### src/rtl/jtag_core_sequencer.sv
// Purpose: core-side JTAG TAP master; bit-bangs TCK/TMS/TDI into the MAX 10 JTAG atom for one IR(+DR) command.
// Latency: (12 + IR_W + (len ? len+5 : 0) + RTI_CYCLES) TCK cycles of 2*HALF_DIV clk from accept to rsp_valid.
// Backpressure: one command in flight; cmd_ready low while busy, cmd_valid seen while busy is dropped (not queued).
// Build option: define JTAG_SEQ_TDO_CAPTURE_EN to build DR-shift TDO capture into rsp_dr; otherwise rsp_dr is 0.
module jtag_core_sequencer #(
    parameter int IR_W       = 10,
    parameter int DR_W       = 32,
    parameter int HALF_DIV   = 2,
    parameter int RTI_CYCLES = 4
) (
    input  logic                       clk,
    input  logic                       srst,
    input  logic                       cmd_valid,
    output logic                       cmd_ready,
    input  logic [IR_W-1:0]            cmd_ir,
    input  logic [$clog2(DR_W+1)-1:0]  cmd_dr_len,
    input  logic [DR_W-1:0]            cmd_dr,
    output logic                       rsp_valid,
    output logic [DR_W-1:0]            rsp_dr,
    output logic                       jtag_core_en,
    output logic                       tck_core,
    output logic                       tms_core,
    output logic                       tdi_core,
    input  logic                       tdo_core
);
    localparam int LEN_W  = $clog2(DR_W + 1);
    localparam int DIV_W  = (HALF_DIV > 1) ? $clog2(HALF_DIV) : 1;
    localparam int STEP_W = 16;

    typedef enum logic [3:0] {
        S_IDLE,
        S_TLR,
        S_IR_NAV,
        S_IR_SHIFT,
        S_IR_EXIT,
        S_DR_NAV,
        S_DR_SHIFT,
        S_DR_EXIT,
        S_RTI_WAIT,
        S_DONE
    } state_t;

    // Where the sequence goes once the IR (or DR) phase has returned to Run-Test/Idle.
    localparam state_t POST_DR = (RTI_CYCLES > 0) ? S_RTI_WAIT : S_DONE;

    state_t              state_q, state_d;
    logic [STEP_W-1:0]   step_q, step_d;
    logic [DIV_W-1:0]    div_q, div_d;
    logic                tck_q, tck_d;
    logic                tms_q, tms_d;
    logic                tdi_q, tdi_d;
    logic                en_q, en_d;
    logic                ready_q, ready_d;
    logic                rsp_valid_q, rsp_valid_d;
    logic [IR_W-1:0]     ir_q, ir_d;
    logic [DR_W-1:0]     dr_q, dr_d;
    logic [LEN_W-1:0]    len_q, len_d;

    logic                accept;
    logic                last_half;
    logic                last_step;
    state_t              nxt_state;
    logic [STEP_W-1:0]   nxt_step;
    logic [LEN_W-1:0]    len_clamped;

    // Payload lengths above DR_W are treated as a full-width shift.
    assign len_clamped = (cmd_dr_len > LEN_W'(DR_W)) ? LEN_W'(DR_W) : cmd_dr_len;
    assign accept      = (state_q == S_IDLE) && cmd_valid && ready_q;
    assign last_half   = (div_q == DIV_W'(HALF_DIV - 1));

    // Flags the final TCK cycle of the current phase.
    always_comb begin
        last_step = 1'b0;
        case (state_q)
            S_TLR:              last_step = (step_q == STEP_W'(5));
            S_IR_NAV:           last_step = (step_q == STEP_W'(3));
            S_IR_SHIFT:         last_step = (step_q == STEP_W'(IR_W - 1));
            S_IR_EXIT:          last_step = (step_q == STEP_W'(1));
            S_DR_NAV:           last_step = (step_q == STEP_W'(2));
            S_DR_SHIFT:         last_step = (step_q == (STEP_W'(len_q) - STEP_W'(1)));
            S_DR_EXIT:          last_step = (step_q == STEP_W'(1));
            S_RTI_WAIT:         last_step = (step_q == STEP_W'(RTI_CYCLES - 1));
            default:            last_step = 1'b0;
        endcase
    end

    // Phase/step that the next TCK cycle belongs to; DR phases are skipped for zero-length payloads.
    always_comb begin
        nxt_state = state_q;
        nxt_step  = step_q + STEP_W'(1);
        if (last_step) begin
            nxt_step = '0;
            case (state_q)
                S_TLR:      nxt_state = S_IR_NAV;
                S_IR_NAV:   nxt_state = S_IR_SHIFT;
                S_IR_SHIFT: nxt_state = S_IR_EXIT;
                S_IR_EXIT:  nxt_state = (len_q != '0) ? S_DR_NAV : POST_DR;
                S_DR_NAV:   nxt_state = S_DR_SHIFT;
                S_DR_SHIFT: nxt_state = S_DR_EXIT;
                S_DR_EXIT:  nxt_state = POST_DR;
                S_RTI_WAIT: nxt_state = S_DONE;
                default:    nxt_state = state_q;
            endcase
        end
    end

    // Sequencer next-state: TCK divider, and TMS/TDI update at the start of every low half.
    always_comb begin
        state_d     = state_q;
        step_d      = step_q;
        div_d       = div_q;
        tck_d       = tck_q;
        tms_d       = tms_q;
        tdi_d       = tdi_q;
        en_d        = en_q;
        ready_d     = ready_q;
        rsp_valid_d = 1'b0;
        ir_d        = ir_q;
        dr_d        = dr_q;
        len_d       = len_q;
        case (state_q)
            S_IDLE: begin
                ready_d = 1'b1;
                if (accept) begin
                    // First TLR cycle starts on the accept edge itself.
                    state_d = S_TLR;
                    step_d  = '0;
                    div_d   = '0;
                    tck_d   = 1'b0;
                    tms_d   = 1'b1;
                    tdi_d   = 1'b0;
                    en_d    = 1'b1;
                    ready_d = 1'b0;
                    ir_d    = cmd_ir;
                    dr_d    = cmd_dr;
                    len_d   = len_clamped;
                end
            end
            S_DONE: begin
                state_d = S_IDLE;
                ready_d = 1'b1;
            end
            default: begin
                if (!last_half) begin
                    div_d = div_q + DIV_W'(1);
                end else begin
                    div_d = '0;
                    tck_d = ~tck_q;
                    if (tck_q) begin
                        // High half finished: move to the next TCK cycle and drive its TMS/TDI.
                        state_d = nxt_state;
                        step_d  = nxt_step;
                        tdi_d   = 1'b0;
                        case (nxt_state)
                            S_TLR:    tms_d = (nxt_step != STEP_W'(5));
                            S_IR_NAV: tms_d = (nxt_step < STEP_W'(2));
                            S_IR_SHIFT: begin
                                tms_d = (nxt_step == STEP_W'(IR_W - 1));
                                tdi_d = ir_q[0];
                                ir_d  = ir_q >> 1;
                            end
                            S_IR_EXIT, S_DR_NAV, S_DR_EXIT: tms_d = (nxt_step == '0);
                            S_DR_SHIFT: begin
                                tms_d = (nxt_step == (STEP_W'(len_q) - STEP_W'(1)));
                                tdi_d = dr_q[0];
                                dr_d  = dr_q >> 1;
                            end
                            S_RTI_WAIT: tms_d = 1'b0;
                            default: begin
                                // Completion: release the TAP and pulse the response.
                                tck_d       = 1'b0;
                                en_d        = 1'b0;
                                rsp_valid_d = 1'b1;
                            end
                        endcase
                    end
                end
            end
        endcase
    end

`ifdef JTAG_SEQ_TDO_CAPTURE_EN
    logic [DR_W-1:0] cap_q, cap_d;
    logic [DR_W-1:0] mask_q, mask_d;

    // TDO capture: a one-hot mask walks one bit per DR-shift TCK rise; bits past len stay 0.
    always_comb begin
        cap_d  = cap_q;
        mask_d = mask_q;
        if (accept) begin
            cap_d  = '0;
            mask_d = DR_W'(1);
        end else if ((state_q == S_DR_SHIFT) && last_half && !tck_q) begin
            if (tdo_core) begin
                cap_d = cap_q | mask_q;
            end
            mask_d = mask_q << 1;
        end
    end

    assign rsp_dr = cap_q;
`else
    logic unused_tdo;
    assign unused_tdo = tdo_core;
    assign rsp_dr     = '0;
`endif

    // State and registered outputs; srst forces every output to its idle value.
    always_ff @(posedge clk) begin
        if (srst) begin
            state_q     <= S_IDLE;
            step_q      <= '0;
            div_q       <= '0;
            tck_q       <= 1'b0;
            tms_q       <= 1'b1;
            tdi_q       <= 1'b0;
            en_q        <= 1'b0;
            ready_q     <= 1'b0;
            rsp_valid_q <= 1'b0;
            ir_q        <= '0;
            dr_q        <= '0;
            len_q       <= '0;
`ifdef JTAG_SEQ_TDO_CAPTURE_EN
            cap_q       <= '0;
            mask_q      <= '0;
`endif
        end else begin
            state_q     <= state_d;
            step_q      <= step_d;
            div_q       <= div_d;
            tck_q       <= tck_d;
            tms_q       <= tms_d;
            tdi_q       <= tdi_d;
            en_q        <= en_d;
            ready_q     <= ready_d;
            rsp_valid_q <= rsp_valid_d;
            ir_q        <= ir_d;
            dr_q        <= dr_d;
            len_q       <= len_d;
`ifdef JTAG_SEQ_TDO_CAPTURE_EN
            cap_q       <= cap_d;
            mask_q      <= mask_d;
`endif
        end
    end

    assign cmd_ready    = ready_q;
    assign rsp_valid    = rsp_valid_q;
    assign jtag_core_en = en_q;
    assign tck_core     = tck_q;
    assign tms_core     = tms_q;
    assign tdi_core     = tdi_q;

endmodule
### config.mk
export PLATFORM = asap7
export DESIGN_NAME = jtag_core_sequencer
export DESIGN_NICKNAME = d
export VERILOG_FILES = /design/src/rtl/jtag_core_sequencer.sv
export SDC_FILE = /design/constraint.sdc
export NUM_CORES = 1
export LEC_CHECK = 0
export BUFFER_PORTS_ARGS = -buffer_cell BUFx2_ASAP7_75t_R
export CORE_ASPECT_RATIO = 1.1
export CORE_MARGIN = 1
export CORE_UTILIZATION = 40
export CORNER = BC
export CTS_CLUSTER_DIAMETER = 5
export DETAILED_ROUTE_END_ITERATION = 10
export PLACE_DENSITY_LB_ADDON = 0.2
export SYNTH_ARGS = -nofsm -noshare
export SYNTH_HDL_FRONTEND = slang
export SYNTH_SLANG_ARGS = --single-unit
### constraint.sdc
# times in ps, capacitances in fF
create_clock -name clk -period 360 [get_ports clk]
set_clock_uncertainty 5 [all_clocks]
set_input_delay 0 -clock clk [delete_from_list [all_inputs] [get_ports clk]]
set_output_delay 0 -clock clk [all_outputs]
set_load 5 [all_outputs]
==> flow_metrics.env, run 1 <==
export IMPL_fin_tns_setup_ps=0
export IMPL_place_gp_congestion=0.568
export IMPL_synth_seq_cells=75
export IMPL_synth_adder_area_share_pct=0
export IMPL_layout_cells_non_filler=921
export IMPL_critPathArrivalTime_ps=392
export IMPL_ant_nets=0
export IMPL_vias=6117
export IMPL_clock_path_buffers=2
export IMPL_worstReg2RegStart="len_q[0]"
export IMPL_syn_inst=592
export IMPL_p_leak_nw=63.1
export IMPL_cts_tree="done"
export IMPL_cts_sinks=75
export IMPL_ys_seq_area_share_pct=29.5
export IMPL_cts_reportedPaths_clkPinSlew_ps=20
export IMPL_dieArea_um2=244
export IMPL_worstSetupStartpointType="flop"
export IMPL_synth_area_um2=74.0
export IMPL_area_delta_synth_final_pct=28.8
export IMPL_die_w_um=15.0
export IMPL_grt_setup_unrepaired="yes"
export IMPL_routed_wl_m4_um=89
export IMPL_coreArea_um2=181
export IMPL_synth_comb_area_leader="compound AO/OA/AOI/OAI gates"
export IMPL_yosys_warnings=1
export IMPL_drc_errors=0
export IMPL_status="finished clean"
export IMPL_numCtsBuffers=9
export IMPL_crit_required_ps=395
export IMPL_cp_max_fo=5
export IMPL_dpl_cell_count=759
export IMPL_clockRootBuffer="BUFx4"
export IMPL_async_flop_share_pct=0
export IMPL_min_period_ps=356
export IMPL_cts_htree_levels=3
export IMPL_start_util_pct=40.9
export IMPL_wire_per_inst_um=1.79
export IMPL_synth_compound_area_share_pct=30.5
export IMPL_holdCritStartpoint="cmd_ir[6]"
export IMPL_critPathKind="flop to flop"
export IMPL_boundaryPins=90
export IMPL_min_path_type="primary input to flop"
export IMPL_cp_startpoint="len_q[0]"
export IMPL_grt_usage_pct=8.33
export IMPL_clock_latency_ps=49
export IMPL_m3_length_um=856
export IMPL_yosysTopAreaCell="DFFHQNx1"
export IMPL_total_power_uw=911
export IMPL_ys_dominant_reg_cell="DFFHQNx1"
export IMPL_vias_per_cell=6.64
export IMPL_worst_slew_pin_slew_ps=221
export IMPL_ir_worst_vdd_mv=3.63
export IMPL_antenna_cells=0
export IMPL_dp_hpwl_um=1170
export IMPL_grt_max_degree=84
export IMPL_synth_xor_area_share_pct=3.92
export IMPL_finalCritPeriodShare_pct=99.0
export IMPL_yosys_area_share_simple_pct=25.0
export IMPL_fp_dieH_um=16.3
export IMPL_yosys_area_top_type_share_pct=29.5
export IMPL_p_per_area_mw_per_mm2=9560
export IMPL_ys_types=40
export IMPL_synthMostInstantiatedCell="DFFHQNx1"
export IMPL_synth_common_cells="75 x DFFHQNx1, 73 x BUFx2, 65 x NAND2x1, 48 x OA211x2, 38 x AO21x1"
export IMPL_drt_iter0_drc=123
export IMPL_synth_area_per_cell_um2=0.125
export IMPL_hold_viol_final=0
export IMPL_max_slew_margin_rel_pct=30.9
export IMPL_crit_path_end_kind="flop"
export IMPL_final_nets=864
export IMPL_setup_viol=0
export IMPL_drv_slew=0
export IMPL_first_global_vias=6037
export IMPL_port_buffers=56
export IMPL_synth_area_leaders="DFFHQNx1 30%, NAND2x1 7.7%, AOI211x1 7.6%"
export IMPL_grt_first_pass_wirelength_um=2710
export IMPL_max_freq_mhz=2810
export IMPL_fin_hold_ws_ps=2.45
export IMPL_num_rows=52
export IMPL_m2Wirelength_um=636
export IMPL_firstDrtPassIters=4
export IMPL_drive_gt1_share_pct=50.2
export IMPL_grt_overflow=0
export IMPL_timing_max_cap_violations=0
export IMPL_postLayoutCoreUtil_pct=52.6
export IMPL_wl_um=1650
[through the flow]
step	instance area [um^2]	worst slack, ps
2_1_floorplan	75.5	0.801
3_3_place_gp	81.6	-4.10
3_5_place_dp	81.6	-8.31
4_1_cts	94.6	1.41
5_1_grt	95.3	-2.62
6_report	95.3	3.62
[logic make-up after synthesis]
| kind of cell | Yosys count |
|---|---|
| simple gates | 195 |
| compound gates | 184 |
| buf+inv | 119 |
| flops | 75 |
| xor+xnor | 18 |
| other cells | 1 |
[state kept, by name, indices dropped and copies added, names as in the netlist]
name          flops
len_q             6
step_q           16
tdi_core          1
rsp_valid         1
cmd_ready         1
div_q             1
state_q           4
tck_core          1
ir_q             10
dr_q             32
jtag_core_en      1
tms_core          1
[timing repair]
action                                  4_1_cts  5_1_grt
resized for setup                             1        3
endpoints found under the setup margin        1       39
pin swaps                                     1        4
hold buffers                                138        5
setup buffers                                 1        2
hold endpoints to repair                     54        5
[where the power goes]
group	internal (mW)	switching [mW]	total, mW
Sequential	0.356	0.0193	0.375
Combinational	0.125	0.123	0.248
Clock	0.160	0.128	0.288
Total	0.641	0.270	0.911
[worst paths after layout]
| kind | cells after the start | endpoint | slack [ps] |
|---|---|---|---|
| setup / recovery | 14 | tms_core | 4 |
| hold / removal | 5 | ir_q[6] | 2 |
| setup reg to reg | 14 | tms_core | 4 |
| hold reg to reg | 1 | dr_q[15] | 35 |
[final cells by class]
class                   count  area, um^2
tie cells                  32        1.40
repair buffers            261        20.5
flip-flops and latches     75        21.9
clock inverters             4       0.787
clock buffers              12        2.03
fillers                   940        85.9
multi-input cells         397        44.0
inverters                  36        1.63
well taps                 104        3.03
[layer usage]
layer  part of all wire, %  GRT usage, %
M7                       0             0
M6                       0             0
M5                     3.9          2.63
M4                     5.4          2.30
M3                      52          18.0
M2                      39          17.4
[worst max-delay path, stage by stage, from the launching register on]
cell      delay, ps
DFFHQNx2         53
BUFx6f           19
XNOR2x2          21
AO21x1           13
AO221x1          19
XNOR2x2          26
OR5x1            41
BUFx3            19
NAND2x2          14
NAND2x2          12
BUFx3            18
NAND3x1          10
AND5x1           30
AND5x1           28
OA21x2           17
[cells in the final DEF, fill, tap and decap left out, drive strengths merged, types with 5 or more instances in the layout]
| cell type | instances |
|---|---|
| AND4 | 8 |
| INV | 38 |
| AO21 | 38 |
| NAND3 | 5 |
| DFFHQN | 75 |
| BUF | 273 |
| OR5 | 8 |
| AOI211 | 32 |
| XNOR2 | 16 |
| OR2 | 11 |
| OR3 | 16 |
| OAI22 | 8 |
| AND3 | 20 |
| AND5 | 6 |
| NAND2 | 67 |
| OA21 | 20 |
| AO32 | 6 |
| AOI21 | 8 |
| TIELO | 32 |
| OAI21 | 12 |
| OA211 | 48 |
| NOR2 | 21 |
| OR4 | 10 |
| AND2 | 23 |
Power figures use the tool's default switching activity.
==> inputs of run 2 (changes only) <==
Settings changed: BUFFER_PORTS_ARGS -buffer_cell BUFx2_ASAP7_75t_R to unset, DONT_BUFFER_PORTS set to 1, GPL_TIMING_DRIVEN set to 0.
==> run 2 against run 1 <==
  * The flow now finishes with violations (setup timing)
  * Final cell count up 4.9%
  * Non-clock buffer count is 45 higher
  * Hold slack got worse by 1.6 ps
  * First-iteration DRC count rose by 8.1%
  * Routed wire length is 13% higher
  * Register-to-register slack worse by 8 ps
  * Design area grew 3.7%
  * Largest cell class unchanged
==> flow_metrics.env, run 2 (synthesized netlist as in run 1, its figures left out) <==
export IMPL_antenna_cells=0
export IMPL_routed_wl_m4_um=148
export IMPL_setup_viol=16
export IMPL_cp_slowest_cell="DFFHQNx2"
export IMPL_timing_max_cap_violations=0
export IMPL_cts_htree_levels=3
export IMPL_clockRootBuffer="BUFx4"
export IMPL_p_leak_nw=66.8
export IMPL_path_cells="BUFx3, XNOR2x2, AO21x1, AO221x1, XNOR2x2, OR5x1, BUFx6f, OR3x2, NAND2x2, BUFx6f, AO22x2, AND2x2, AND5x1, OA21x2"
export IMPL_critPathTopFamily="simple AND/OR/NAND/NOR gates"
export IMPL_final_area_um2=98.9
export IMPL_largest_reg_flops=32
export IMPL_drt_iter0_drc=133
export IMPL_fillerInstances=868
export IMPL_cts_tree="done"
export IMPL_violations="setup timing"
export IMPL_fin_tns_setup_ps=-22.7
export IMPL_vias=6520
export IMPL_drive_gt1_share_pct=53.5
export IMPL_coreArea_um2=181
export IMPL_cp_max_fo=6
export IMPL_drv_slew=0
export IMPL_clock_latency_ps=50
export IMPL_finalCritPeriodShare_pct=101
export IMPL_cts_sinks=75
export IMPL_final_nets=909
export IMPL_intPower_uw=680
export IMPL_numCtsBuffers=9
export IMPL_grt_setup_unrepaired="yes"
export IMPL_grt_max_degree=16
export IMPL_wl_um=1850
export IMPL_first_global_vias=6032
export IMPL_comb_power_share_pct=28.6
export IMPL_p_per_area_mw_per_mm2=9860
export IMPL_placed_cell_area_um2=78.5
export IMPL_fp_dieH_um=16.3
export IMPL_status="finished, violations left"
export IMPL_layout_cells_most_common="BUFx2"
export IMPL_port_buffers=0
export IMPL_setup_slack_ps=-4.75
export IMPL_grt_overflow=0
export IMPL_drc_errors=0
export IMPL_grt_first_pass_wirelength_um=2810
export IMPL_max_freq_mhz=2740
export IMPL_cts_reportedPaths_clkPinSlew_ps=21
export IMPL_crit_path_end_kind="flop"
export IMPL_m3_length_um=983
export IMPL_power_frac_clock_pct=33.0
export IMPL_m2Wirelength_um=647
export IMPL_wire_per_inst_um=1.92
export IMPL_cp_num_buf_inv=3
export IMPL_p_sw_uw=295
export IMPL_p_seq_share_pct=38.5
export IMPL_place_gp_congestion=0.582
export IMPL_area_delta_synth_final_pct=33.6
export IMPL_post_place_ws_ps=-17.1
export IMPL_worstSetupStartpointType="flop"
export IMPL_total_power_uw=975
export IMPL_num_rows=52
export IMPL_firstDrtPassIters=4
export IMPL_reg_top3="dr_q: 32 flops, step_q: 16 flops, ir_q: 10 flops"
export IMPL_ir_worst_vdd_mv=3.22
export IMPL_hold_viol_final=0
export IMPL_dp_hpwl_um=1230
export IMPL_ant_nets=0
export IMPL_grt_usage_pct=8.74
export IMPL_min_period_ps=365
export IMPL_start_util_pct=40.9
export IMPL_critPathArrivalTime_ps=402
export IMPL_cpPeakStageDelay_ps=54
export IMPL_die_w_um=15.0
export IMPL_switching_share_pct=30.2
export IMPL_min_path_type="primary input to flop"
export IMPL_boundaryPins=90
export IMPL_clock_path_buffers=2
export IMPL_final_cell_mix="256 x BUFx2, 71 x DFFHQNx1, 62 x NAND2x1, 48 x OA211x2, 37 x AO21x1"
export IMPL_max_slew_margin_rel_pct=84.8
export IMPL_dieArea_um2=244
export IMPL_crit_required_ps=397
export IMPL_critPathKind="flop to flop"
export IMPL_top_register="dr_q"
export IMPL_worst_slew_pin_slew_ps=48.7
export IMPL_vias_per_cell=6.75
run 2: layer usage:
| metal | share of wire [%] | track usage [%] |
|---|---|---|
| M5 | 4.0 | 2.97 |
| M2 | 35 | 18.0 |
| M3 | 53 | 19.1 |
| M4 | 8.0 | 2.11 |
| M6 | 0 | 0 |
| M7 | 0 | 0 |
run 2: path summary, 6_finish.rpt:
| kind | start | endpoint | slack [ps] | cells past startpoint |
|---|---|---|---|---|
| worst max-delay path | len_q[1] | tms_core | -5 | 14 |
| worst min-delay path | cmd_dr[4] | dr_q[4] | 0.8 | 6 |
| worst max register to register | len_q[1] | tms_core | -5 | 14 |
| worst min register to register | dr_q[29] | dr_q[29] | 35 | 1 |
run 2: cell type report:
type	count	area (um^2)	area share [%]
clock buffer	12	2.23	2.26
tie	32	1.40	1.42
buffer	82	7.01	7.09
tap	104	3.03	3.07
multi-input combinational	397	44.2	44.7
inverter	36	1.63	1.65
clock inverter	4	0.481	0.487
sequential	75	21.9	22.2
timing repair buffer	224	16.9	17.1
run 2: timing repair:
action	4_1_cts	5_1_grt
setup endpoints to repair	40	41
hold buffers	150	48
endpoints found under the hold margin	73	32
gates resized for setup	12	26
pin swaps	2	38
cloned	0	7
setup buffers	4	22
run 2: power groups by stage:
stage / combinational [mW] / sequential, mW / clock [mW]
final: 0.278 / 0.375 / 0.322
after global routing: 0.290 / 0.376 / 0.332
after CTS: 0.250 / 0.374 / 0.324
after detailed placement: 0.197 / 0.387 / 0
after global placement: 0.196 / 0.386 / 0
after floorplan: 0.179 / 0.384 / 0
run 2: stage by stage:
stage               hold slack, ps  utilization, %  cells
finish                       0.830            54.6    966
global route                0.0183            54.6    966
CTS                          -14.1            51.2    897
global placement              6.31            43.3    727
floorplan                     6.08               -    623
detailed placement            6.38            43.3    727
run 2: worst min-delay path, delay by kind of cell:
family / cells / cell delay (ps)
buffers and inverters: 3 / 36
and+or+nand+nor: 1 / 8
AOI/OAI and AO/OA: 2 / 24
==> inputs of run 3 (changes only) <==
Settings changed: CORE_ASPECT_RATIO 1.1 to 2.
==> run 3 against run 2 <==
  * Largest cell class unchanged
  * Sequential share of layout area increased by 0.65 points
  * Combinational power decreased by 5%
  * Clock power decreased by 33%
  * The run still ends with setup timing unresolved
==> flow_metrics.env, run 3 (synthesized netlist as in run 1, its figures left out) <==
export IMPL_min_path_type="primary input to flop"
export IMPL_holdCritStartpoint="cmd_dr[26]"
export IMPL_drv_slew=0
export IMPL_clock_latency_ps=49
export IMPL_grt_first_pass_wirelength_um=2980
export IMPL_worstSetupStartpointType="flop"
export IMPL_m2Wirelength_um=582
export IMPL_area_delta_synth_final_pct=29.8
export IMPL_vias_per_cell=6.43
export IMPL_grt_usage_pct=9.42
export IMPL_boundaryPins=90
export IMPL_critPathKind="flop to flop"
export IMPL_critPathArrivalTime_ps=404
export IMPL_ant_nets=0
export IMPL_largest_reg_flops=32
export IMPL_intPower_uw=586
export IMPL_timing_max_cap_violations=0
export IMPL_status="finished, violations left"
export IMPL_dieArea_um2=247
export IMPL_cpPeakStageDelay_ps=40
export IMPL_fp_dieH_um=21.2
export IMPL_crit_required_ps=397
export IMPL_grt_overflow=0
export IMPL_p_sw_uw=270
export IMPL_cp_max_fo=8
export IMPL_power_frac_clock_pct=25.2
export IMPL_fillerInstances=976
export IMPL_drive_gt1_share_pct=51.4
export IMPL_port_buffers=0
export IMPL_setup_viol=6
export IMPL_final_nets=882
export IMPL_post_place_ws_ps=-25.5
export IMPL_cp_startpoint="len_q[0]"
export IMPL_postLayoutCoreUtil_pct=53.2
export IMPL_finalCritPeriodShare_pct=102
export IMPL_grt_setup_unrepaired="yes"
export IMPL_cts_sinks=75
export IMPL_cts_htree_levels=3
export IMPL_antenna_cells=0
export IMPL_first_global_vias=6192
export IMPL_max_freq_mhz=2720
export IMPL_cts_tree="done"
export IMPL_max_slew_margin_rel_pct=83.6
export IMPL_reg_top3="dr_q: 32 flops, step_q: 16 flops, ir_q: 10 flops"
export IMPL_switching_share_pct=31.6
export IMPL_min_period_ps=368
export IMPL_place_gp_congestion=0.583
export IMPL_top_register="dr_q"
export IMPL_routed_wl_m4_um=97
export IMPL_wl_um=1940
export IMPL_numCtsBuffers=9
export IMPL_firstDrtPassIters=4
export IMPL_p_per_area_mw_per_mm2=8910
export IMPL_p_seq_share_pct=43.8
export IMPL_clock_path_buffers=2
export IMPL_cp_slowest_cell="DFFHQNx1"
export IMPL_p_leak_nw=62.3
export IMPL_final_cell_mix="253 x BUFx2, 70 x DFFHQNx1, 65 x NAND2x1, 48 x OA211x2, 38 x AO21x1"
export IMPL_drt_iter0_drc=151
export IMPL_drc_errors=0
export IMPL_cts_reportedPaths_clkPinSlew_ps=18
export IMPL_start_util_pct=41.0
export IMPL_dp_hpwl_um=1420
export IMPL_clockRootBuffer="BUFx4"
export IMPL_path_cells="BUFx6f, AND4x1, XNOR2x2, AND3x1, OR5x1, OR5x1, BUFx6f, OR3x2, AO21x1, XNOR2x2, AND5x1, AND5x1, OA21x2"
export IMPL_crit_path_end_kind="flop"
export IMPL_setup_slack_ps=-7.82
export IMPL_hold_viol_final=0
export IMPL_m3_length_um=1170
export IMPL_wire_per_inst_um=1.99
export IMPL_layout_cells_most_common="BUFx2"
export IMPL_violations="setup timing"
export IMPL_worst_slew_pin_slew_ps=52.4
export IMPL_highest_layer="M5"
export IMPL_grt_max_degree=13
export IMPL_coreArea_um2=181
export IMPL_ir_worst_vdd_mv=2.59
export IMPL_vias=6273
export IMPL_worstReg2RegStart="len_q[0]"
export IMPL_num_rows=70
export IMPL_die_w_um=11.6
export IMPL_comb_power_share_pct=31.0
[run 3: changes by cell type in the layout (fill, tap and decap cells not counted), sizes merged]
| cell | delta |
|---|---|
| BUF | -26 |
| INV | -1 |
[run 3: per-stage QoR]
step	cells	power, mW	cell area (um^2)	hold WS, ps	TNS [ps]
final	975	0.856	96.1	1.21	-13.2
after global routing	975	0.879	96.1	0.00757	-199
after CTS	945	0.843	93.5	-12.1	-13.7
after detailed placement	763	0.585	79.5	6.59	-420
after global placement	763	0.584	79.5	6.30	-371
after floorplan	623	0.563	75.5	6.08	0
[run 3: final cells by class]
class / count / area, um^2 / area share [%]
multi-input cells: 397 / 44.0 / 45.7
plain buffers: 82 / 6.84 / 7.11
flip-flops and latches: 75 / 21.9 / 22.8
well taps: 140 / 4.08 / 4.25
tie cells: 32 / 1.40 / 1.46
repair buffers: 197 / 14.6 / 15.2
clock buffers: 13 / 1.41 / 1.47
inverters: 36 / 1.63 / 1.70
clock inverters: 3 / 0.248 / 0.258
[run 3: what timing repair did]
action,in CTS,in global routing
setup endpoints to repair,32,41
pin swaps,6,25
hold endpoints to repair,69,20
resized for setup,4,14
setup buffers,8,5
hold buffers,158,26
[run 3: layer usage]
metal / track usage [%] / up-vias
M1: - / 2523
M4: 2.48 / 85
M3: 23.7 / 289
M2: 14.9 / 3376
M5: 3.84 / 0
M7: 0 / -
M6: 0 / 0
[run 3: worst paths after layout]
| check | to | slack, ps | cells past startpoint |
|---|---|---|---|
| hold reg to reg | dr_q[4] | 35 | 1 |
| setup / recovery | tms_core | -8 | 13 |
| hold / removal | dr_q[26] | 1 | 6 |
| setup reg to reg | tms_core | -8 | 13 |
[run 3: power by group through the flow]
stage / sequential (mW) / clock (mW) / combinational (mW)
CTS: 0.375 / 0.218 / 0.250
global route: 0.377 / 0.227 / 0.275
floorplan: 0.384 / 0 / 0.179
global placement: 0.386 / 0 / 0.197
detailed placement: 0.387 / 0 / 0.198
finish: 0.375 / 0.216 / 0.265
[run 3: worst max-delay path, delay by kind of cell, from the launching register on]
kind            cells  cell delay, ps
compound gates      2              39
xor+xnor            2              49
buf+inv             2              33
flops               1              40
simple gates        7             191
